$ cat src/rtl/pixel_frame_tx.sv
// Host-side frame buffer and 3-pixel-per-beat burst transmitter for the edge/color chip.
// Optional build macro TX_CHECKSUM_EN adds an 8-bit running sum (chk_sum) of the pixels in each burst.
module pixel_frame_tx #(
    parameter int IMG_DIM    = 20,
    parameter int BIT_LENGTH = 5
) (
    input  logic                  clk,
    input  logic                  reset,
    input  logic                  wr_en,
    input  logic [BIT_LENGTH-1:0] wr_data,
    output logic                  wr_ready,
    output logic                  frame_full,
    input  logic                  start,
    output logic                  busy,
    output logic                  out_valid,
    output logic [BIT_LENGTH-1:0] pixel_in0,
    output logic [BIT_LENGTH-1:0] pixel_in1,
    output logic [BIT_LENGTH-1:0] pixel_in2,
    output logic                  load_end
`ifdef TX_CHECKSUM_EN
    ,
    output logic [7:0]            chk_sum
`endif
);

    localparam int         NPIX      = IMG_DIM * IMG_DIM;
    localparam int         BEATS     = (NPIX + 2) / 3;
    localparam logic [8:0] N_W       = 9'(NPIX);
    localparam logic [7:0] LAST_BEAT = 8'(BEATS - 1);

    typedef enum logic [0:0] {ST_IDLE = 1'b0, ST_SEND = 1'b1} state_t;

    state_t                state_q, state_d;
    logic [8:0]            wptr_q, wptr_d;
    logic [7:0]            bcnt_q, bcnt_d;
    logic                  frame_full_q, frame_full_d;
    logic                  wr_ready_q, wr_ready_d;
    logic                  busy_q, busy_d;
    logic                  out_valid_q, out_valid_d;
    logic                  load_end_q, load_end_d;
    logic [BIT_LENGTH-1:0] pix0_q, pix0_d, pix1_q, pix1_d, pix2_q, pix2_d;
    logic [7:0]            chk_q, chk_d;
    logic                  mem_we_s;
    logic [8:0]            addr0_s, addr1_s, addr2_s;
    logic [BIT_LENGTH-1:0] rd0_s, rd1_s, rd2_s;
    logic [BIT_LENGTH-1:0] mem_q [0:NPIX-1];

    // Read addresses of the current beat; padding slots past the frame read as zero.
    always_comb begin
        addr0_s = {1'b0, bcnt_q} * 9'd3;
        addr1_s = addr0_s + 9'd1;
        addr2_s = addr0_s + 9'd2;
        rd0_s   = (addr0_s < N_W) ? mem_q[addr0_s] : '0;
        rd1_s   = (addr1_s < N_W) ? mem_q[addr1_s] : '0;
        rd2_s   = (addr2_s < N_W) ? mem_q[addr2_s] : '0;
    end

    // Next-state logic for the load/send sequencer and all registered outputs.
    always_comb begin
        state_d      = state_q;
        wptr_d       = wptr_q;
        bcnt_d       = bcnt_q;
        frame_full_d = frame_full_q;
        out_valid_d  = out_valid_q;
        load_end_d   = load_end_q;
        pix0_d       = pix0_q;
        pix1_d       = pix1_q;
        pix2_d       = pix2_q;
        chk_d        = chk_q;
        mem_we_s     = 1'b0;
        case (state_q)
            ST_IDLE: begin
                if (start && frame_full_q) begin
                    state_d = ST_SEND;
                    bcnt_d  = 8'd0;
                    chk_d   = 8'd0;
                end else if (wr_en && wr_ready_q) begin
                    mem_we_s = 1'b1;
                    wptr_d   = wptr_q + 9'd1;
                    if (wptr_q == (N_W - 9'd1)) begin
                        frame_full_d = 1'b1;
                    end else begin
                        frame_full_d = 1'b0;
                    end
                end else begin
                    wptr_d = wptr_q;
                end
            end
            ST_SEND: begin
                if (bcnt_q <= LAST_BEAT) begin
                    out_valid_d = 1'b1;
                    load_end_d  = (bcnt_q == LAST_BEAT);
                    pix0_d      = rd0_s;
                    pix1_d      = rd1_s;
                    pix2_d      = rd2_s;
                    bcnt_d      = bcnt_q + 8'd1;
                    chk_d       = chk_q + 8'(rd0_s) + 8'(rd1_s) + 8'(rd2_s);
                end else begin
                    // Final beat has been shown; the frame is consumed and must be rewritten.
                    state_d      = ST_IDLE;
                    out_valid_d  = 1'b0;
                    load_end_d   = 1'b0;
                    pix0_d       = '0;
                    pix1_d       = '0;
                    pix2_d       = '0;
                    bcnt_d       = 8'd0;
                    wptr_d       = 9'd0;
                    frame_full_d = 1'b0;
                end
            end
            default: begin
                state_d = ST_IDLE;
            end
        endcase
        busy_d     = (state_d == ST_SEND);
        wr_ready_d = (state_d == ST_IDLE) && !frame_full_d;
    end

    // Control and output registers.
    always_ff @(posedge clk or negedge reset) begin
        if (!reset) begin
            state_q      <= ST_IDLE;
            wptr_q       <= 9'd0;
            bcnt_q       <= 8'd0;
            frame_full_q <= 1'b0;
            wr_ready_q   <= 1'b1;
            busy_q       <= 1'b0;
            out_valid_q  <= 1'b0;
            load_end_q   <= 1'b0;
            pix0_q       <= '0;
            pix1_q       <= '0;
            pix2_q       <= '0;
            chk_q        <= 8'd0;
        end else begin
            state_q      <= state_d;
            wptr_q       <= wptr_d;
            bcnt_q       <= bcnt_d;
            frame_full_q <= frame_full_d;
            wr_ready_q   <= wr_ready_d;
            busy_q       <= busy_d;
            out_valid_q  <= out_valid_d;
            load_end_q   <= load_end_d;
            pix0_q       <= pix0_d;
            pix1_q       <= pix1_d;
            pix2_q       <= pix2_d;
            chk_q        <= chk_d;
        end
    end

    // Frame buffer storage; contents need no reset.
    always_ff @(posedge clk) begin
        if (mem_we_s) begin
            mem_q[wptr_q] <= wr_data;
        end
    end

    assign wr_ready   = wr_ready_q;
    assign frame_full = frame_full_q;
    assign busy       = busy_q;
    assign out_valid  = out_valid_q;
    assign load_end   = load_end_q;
    assign pixel_in0  = pix0_q;
    assign pixel_in1  = pix1_q;
    assign pixel_in2  = pix2_q;
`ifdef TX_CHECKSUM_EN
    assign chk_sum    = chk_q;
`endif

endmodule

$ cat config.mk
export PLATFORM = ihp-sg13g2
export DESIGN_NAME = pixel_frame_tx
export DESIGN_NICKNAME = d
export VERILOG_FILES = /design/src/rtl/pixel_frame_tx.sv
export SDC_FILE = /design/constraint.sdc
export NUM_CORES = 2
export LEC_CHECK = 0
export BUFFER_PORTS_ARGS = -buffer_cell sg13g2_buf_4
export CAP_MARGIN = 20
export CORE_MARGIN = 25
export CORE_UTILIZATION = 55
export CTS_BUF_LIST = sg13g2_buf_8 sg13g2_buf_16
export DETAILED_ROUTE_END_ITERATION = 8
export PLACE_DENSITY_LB_ADDON = 0.15
export SKIP_CTS_REPAIR_TIMING = 1
export SYNTH_ARGS = -nofsm -noshare
export SYNTH_HDL_FRONTEND = slang
export SYNTH_SLANG_ARGS = --single-unit
$ cat constraint.sdc
create_clock -name clk -period 6.1 [get_ports clk]
set_clock_uncertainty 0.05 [all_clocks]
set_input_delay 0.915 -clock clk [delete_from_list [all_inputs] [get_ports clk]]
set_output_delay 0.915 -clock clk [all_outputs]
set_load 0.01 [all_outputs]
# Word-level counts from Yosys, hierarchy flattened
# Memory sizes are Yosys's and may differ from the RTL's.
# Cells that the tools add are included.
# totals
in_bits	9
mem_count	1
regBits	37
ram_bits	2000
# op_classes
n_eq_ne	6
addsub	4
reduce_logical	5
bitwise_logic	2
muxes	27
magnitude_cmp	4
mul	1
# mem_list
name	depth	word_bits	read_ports	rd_ports_with_merged_regs	wr	line_no	text
mem_q	400	5	3	0	1	46	logic [BIT_LENGTH-1:0] mem_q [0:NPIX-1];
# op_table
cell	count
$mux 5	6
$lt 9x9->1 const B	3
$mux 9	3
$add 9x1->9 const B	2
$pmux 9 s2	1
$mux 8	2
$pmux 8 s2	1
$mux 1	12
$add 9x2->9 const B	1
$eq 9x9->1 const B	1
$mul 8x2->9 const B	1
$add 8x1->8 const B	1
$eq 8x8->1 const B	1
$le 8x8->1 const B	1
$ne 2x2->1 const B	4
$pmux 1 s2	2
$logic_and 1x1->1	3
$reduce_and 3->1	1
$not 1->1	2
$logic_not 1->1	1

# Depth between registers and ports, before layout
# logic_depth
ltp_word	7
ltp_mapped	17
ltp_nobuf	10

# Least setup slack after synthesis
# OpenSTA, ideal clock, no wires.
# synth_path
kind	input to register
from	in start
to	mem mem_q[203][0]
path_stages	13
setup_slack_ns	3.822
arrival_ns	2.106
required_ns	5.928
path_cell_list	a21oi_1 buf_8 inv_2 nor2_1 buf_2 and3_1 buf_2 nand2_1 buf_2 buf_4 nor2_1 buf_1 mux2_1
# synth_between
elab_chain_len	5
# synth_lines
element	line_no	text
from (decl)	13	input logic start,
$logic_and 1x1->1	73	if (start && frame_full_q) begin
$mux 1	73	
$mux 1	71	case (state_q)
$mux 1	152	if (mem_we_s) begin
$mux 1 (not written as such)	153	mem_q[wptr_q] <= wr_data;
to (decl)	46	
# Every way passes these cells.

# Worst setup path after layout
# layout_path
from	reg bcnt_q[1]
to	reg pix0_q[0], in the netlist pixel_in0[0]
# layout_between
elab_chain_len	4
# layout_lines
element	line_no	text
from (decl)	35	logic [7:0] bcnt_q, bcnt_d;
from (signal assigned)	137	bcnt_q <= bcnt_d;
$mul 8x2->9	50	addr0_s = {1'b0, bcnt_q} * 9'd3;
$mem_v2 400x5 / $lt 9x9->1 (equally long branches)	-	
$mux 5	53	rd0_s = (addr0_s < N_W) ? mem_q[addr0_s] : '0;
$mux 5 (*)	90	if (bcnt_q <= LAST_BEAT) begin
to (signal assigned)	143	pix0_q <= pix0_d;
to (decl)	41	logic [BIT_LENGTH-1:0] pix0_q, pix0_d, pix1_q, pix1_d, pix2_q, pix2_d;
# Every way passes the cells marked *; elsewhere a longest branch is shown, timed or not.
# A chain may end at the register's enable or synchronous reset.

==> results.txt <==
----------------------------------------------------
[GRT]
  Number of antenna violations at the first check in global routing ... 3
  Number of global-route vias before repair ... 101700
  GRT Total Usage ... between 15 and 20%
  Sum of overflow across all layers after global routing ... 0
  Maximum number of pins on one net before global-route repair ... 17
  Global-route wire length before repair ... approximately 1000000 microns

[Routing]
  Total wire length ... ~730000 microns
  Ratio of routed vias to standard cells ... about 7.9
  DRC viols ... 0
  Iteration count of the initial detailed-routing pass ... 5
  Count of antenna-violating nets left after detailed routing ... 0
  Count of vias placed by the detailed router ... 105000
  DRT iter0 DRCs ... 10720
  Routed length per placed instance ... 55.54 microns

[STA]
  Number of max-fanout violations in the final report ... 2
  Timing-limited maximum frequency ... 187.5 MHz
  # setup viols final ... 0
  Slew at the pin with the worst max-slew slack ... 1.681 ns
  Final Hold Fails ... 0
  Number of slew-limit violations in the final report ... 0
  Final Critical Period ... 5.334 ns
  Period utilization ... 87.44%
  Summed negative setup slack over all endpoints ... 0 ns
  Unrepaired setup endpoints after global routing ... false
  Rel. slew slack ... 32.95%

[Clock network]
  Clock sink count ... around 2000
  Clock-pin transition on the worst setup and hold timing paths ... 0.03 ns
  Htree depth ... 6
  Number of buffers on the longest clock path ... 4
  Clock root buffer master ... sg13g2_buf_16
  Insertion delay to the later sink of the worst-skew pair ... about 0.48 ns
  CTS Buf Count ... 336
  Clock tree from TritonCTS ... built

[Final layout]
  Fraction of layout instances using a drive strength above 1 ... 3.316%
  Layout net count ... 13220
  Layout Area Growth over Synthesis ... 3.647%
  Number of filler cells placed in the layout ... approximately 23000
  Finished Layout Cells ... 13220

[Hold path]
  Hold crit path type ... reg2reg
  Hold Path Stages ... 2
  Hold Path End ... load_end
  Startpoint of the worst hold path ... load_end

[Placed design]
  HPWL reported at the end of detailed placement ... 571200 microns
  Count of port buffers added during placement ... 28
  Cell total after placement ... 12870
  Weighted congestion at the end of routability-driven global placement ... 0.6303

[Power]
  Fraction of power spent switching nets ... 17.31%
  Overall Power ... about 0.033 W
  PwrDens ... between 100 and 150 nW/um^2
  Worst IR drop on VDD ... 3.192 mV
  Fraction of power consumed by the clock network ... 37.7%
  Cell-internal power ... 0.02740 W
  Power spent charging and discharging nets ... 0.005739 W
  Comb power frac ... approximately 4.8%
  Leakage ... between 10000 and 15000 nW
  Power share of the sequential group ... 57.5%

[Synth]
  Sequential element share of the synthesized area ... 39.16%
  Number of synthesized register bits ... 2037
  Count of yosys warnings during synthesis ... 1
  Post-synthesis average cell area ... 19.93 sq um
  Count of cell types in the netlist ... 39
  Instance count of the mapped netlist ... 12790
  Combined area of all synthesized cells ... approximately 250000 sq um

[Floorplan]
  TAP cells ... 0
  Top-level port count ... 29
  Row cnt ... 179
  Die ar. ... 533900 sq um
  Die span in y ... 730.7 microns
  Placeable core region ... 460200 sq um
  Initial Utilization ... 55.38%
  Width of the die ... 730.7 microns

[Critical path]
  Data required time of the worst path ... 6.39 ns
  WP data arrival ... 5.62 ns
  Largest fanout of any net on the critical path ... 8
  Launching point of the worst reg2reg path ... bcnt_q[1]
  FF-to-FF setup slack ... 0.77 ns
  Setup Crit Path Kind ... reg2reg
  Worst R2R End ... pixel_in0[0]
  Kind of end point of the critical path ... register
  Type of origin of the critical path ... register
  Reg2Reg Depth ... 12

[Job]
  Max-cap check violation count ... 0

[Run status]
  Outcome ... finished, violations left
  Failing checks ... max-fanout violations

----------------------------------------------------
[worst max-delay path, cell delays in order, from the launching register on]
cell and delay [ns]:
sg13g2_dfrbpq_1 0.22, sg13g2_buf_1 0.20, sg13g2_buf_1 0.28, sg13g2_nand2b_1 0.74
sg13g2_o21ai_1 1.59, sg13g2_buf_1 0.46, sg13g2_a221oi_1 0.18, sg13g2_o21ai_1 0.13
sg13g2_nand4_1 0.35, sg13g2_a22oi_1 0.33, sg13g2_nand2b_1 0.19, sg13g2_nand3_1 0.33
sg13g2_nand3_1 0.13
[area by class of cell]
type,count,area (sq um),area share (%)
antenna,7,38.10,0.01442
multi-input combinational,7234,122700,46.46
tie,2000,14520,5.495
clock inverter,2,12.70,0.004808
timing repair buffer,1509,11280,4.270
clock buffer,337,15290,5.787
inverter,91,499.0,0.1889
sequential,2037,99790,37.78
[worst max-delay path by stage]
stage	endpoint	from	cells after the start
floorplan	mem_q[203][0]	start	13
global placement	pixel_in0[3]	bcnt_q[1]	13
detailed placement	pixel_in0[3]	bcnt_q[1]	13
CTS	pixel_in0[3]	bcnt_q[1]	13
global route	pixel_in0[3]	bcnt_q[1]	13
finish	pixel_in0[0]	bcnt_q[1]	12
[power by group through the flow]
stage               sequential (W)  combinational [W]  clock (W)
finish                      0.0191            0.00161     0.0125
global route                0.0191            0.00168     0.0129
CTS                         0.0190            0.00154     0.0124
detailed placement          0.0192            0.00153          0
global placement            0.0191            0.00151          0
floorplan                   0.0189            0.00133          0
[cell usage in the layout, fill, tap and decap left out, types with 117 or more instances in the layout]
| cell | instances |
|---|---|
| sg13g2_a22oi_1 | 511 |
| sg13g2_mux4_1 | 1141 |
| sg13g2_o21ai_1 | 389 |
| sg13g2_buf_1 | 1427 |
| sg13g2_a21oi_1 | 383 |
| sg13g2_buf_16 | 337 |
| sg13g2_nand2_1 | 640 |
| sg13g2_nor2_1 | 467 |
| sg13g2_nand3_1 | 234 |
| sg13g2_tiehi | 2000 |
| sg13g2_a221oi_1 | 228 |
| sg13g2_mux2_1 | 2530 |
| sg13g2_and2_1 | 125 |
| sg13g2_nand2b_1 | 117 |
| sg13g2_dfrbpq_1 | 2037 |
[synth_stat cells]
cell type        count  area [sq um]
sg13g2_buf_4       381          5530
sg13g2_and2_1      125          1134
sg13g2_nand4_1      72         783.8
sg13g2_or3_1        14         177.8
sg13g2_nand3b_1     14         177.8
sg13g2_nor3_2        1         16.33
sg13g2_a21o_1       40         508.0
sg13g2_and3_1       14         177.8
sg13g2_dfrbpq_1   2037         99790
sg13g2_tiehi         1         7.258
sg13g2_xor2_1        4         58.06
sg13g2_mux2_1     2530         45900
sg13g2_mux4_1     1141         43470
sg13g2_nor4_1       39         424.6
sg13g2_buf_8       174          4104
sg13g2_and4_1        6         87.09
sg13g2_buf_2       467          4237
sg13g2_nand2b_1    117          1061
sg13g2_a21oi_1     383          3475
sg13g2_xnor2_1      33         479.0
sg13g2_nor4_2        3         65.32
sg13g2_nand2_2       3         32.66
sg13g2_inv_1        89         484.4
sg13g2_nor2_1      467          3389
sg13g2_nand3_1     234          2123
sg13g2_or2_1        63         571.5
sg13g2_buf_1      2387         17320
sg13g2_nor2_2        3         32.66
sg13g2_nor2b_1      57         517.1
sg13g2_nor2b_2       2         25.40
sg13g2_nor3_1       89         807.4
sg13g2_o21ai_1     389          3529
sg13g2_a221oi_1    228          3309
sg13g2_buf_16       14         635.0
sg13g2_a22oi_1     511          5544
sg13g2_a21oi_2       4         58.06
sg13g2_nand2_1     640          4645
sg13g2_inv_2         2         14.52
sg13g2_or4_1         8         116.1
[state kept, by name, summed over array words and instances (netlist names)]
| signal | count |
|---|---|
| pixel_in2 | 5 |
| wptr_q | 9 |
| mem_q | 2000 |
| bcnt_q | 8 |
| out_valid | 1 |
| wr_ready | 1 |
| frame_full | 1 |
| pixel_in1 | 5 |
| busy | 1 |
| pixel_in0 | 5 |
| load_end | 1 |
[through the flow]
step	worst slack, ns	instance area [sq um]	hold WS [ns]	utilization (%)
final	0.7661	264100	0.2451	57.40
after global routing	0.7377	264100	0.2645	57.39
after CTS	1.007	264100	0.2484	57.39
after detailed placement	1.071	248800	0.2400	54.06
after global placement	1.018	248800	0.2378	54.06
after floorplan	3.822	269400	0.2439	-
[logic make-up after synthesis]
| kind of cell | share of synthesized area, % |
|---|---|
| AO/OA/AOI/OAI | 6.445 |
| buffers and inverters | 12.69 |
| multiplexers | 35.07 |
| XOR/XNOR | 0.2108 |
| AND/OR/NAND/NOR | 6.422 |
| flip-flops | 39.16 |
| other | 0.002848 |
[routing by layer]
| layer | routed length [microns] | up-vias | GRT usage, % |
|---|---|---|---|
| Metal5 | 15110 | - | 1.042 |
| Metal4 | 72050 | 593 | 2.823 |
| Metal3 | 329600 | 6718 | 27.69 |
| Metal2 | 317200 | 51290 | 37.09 |
| Metal1 | - | 46430 | - |
Power figures use the tool's default switching activity.
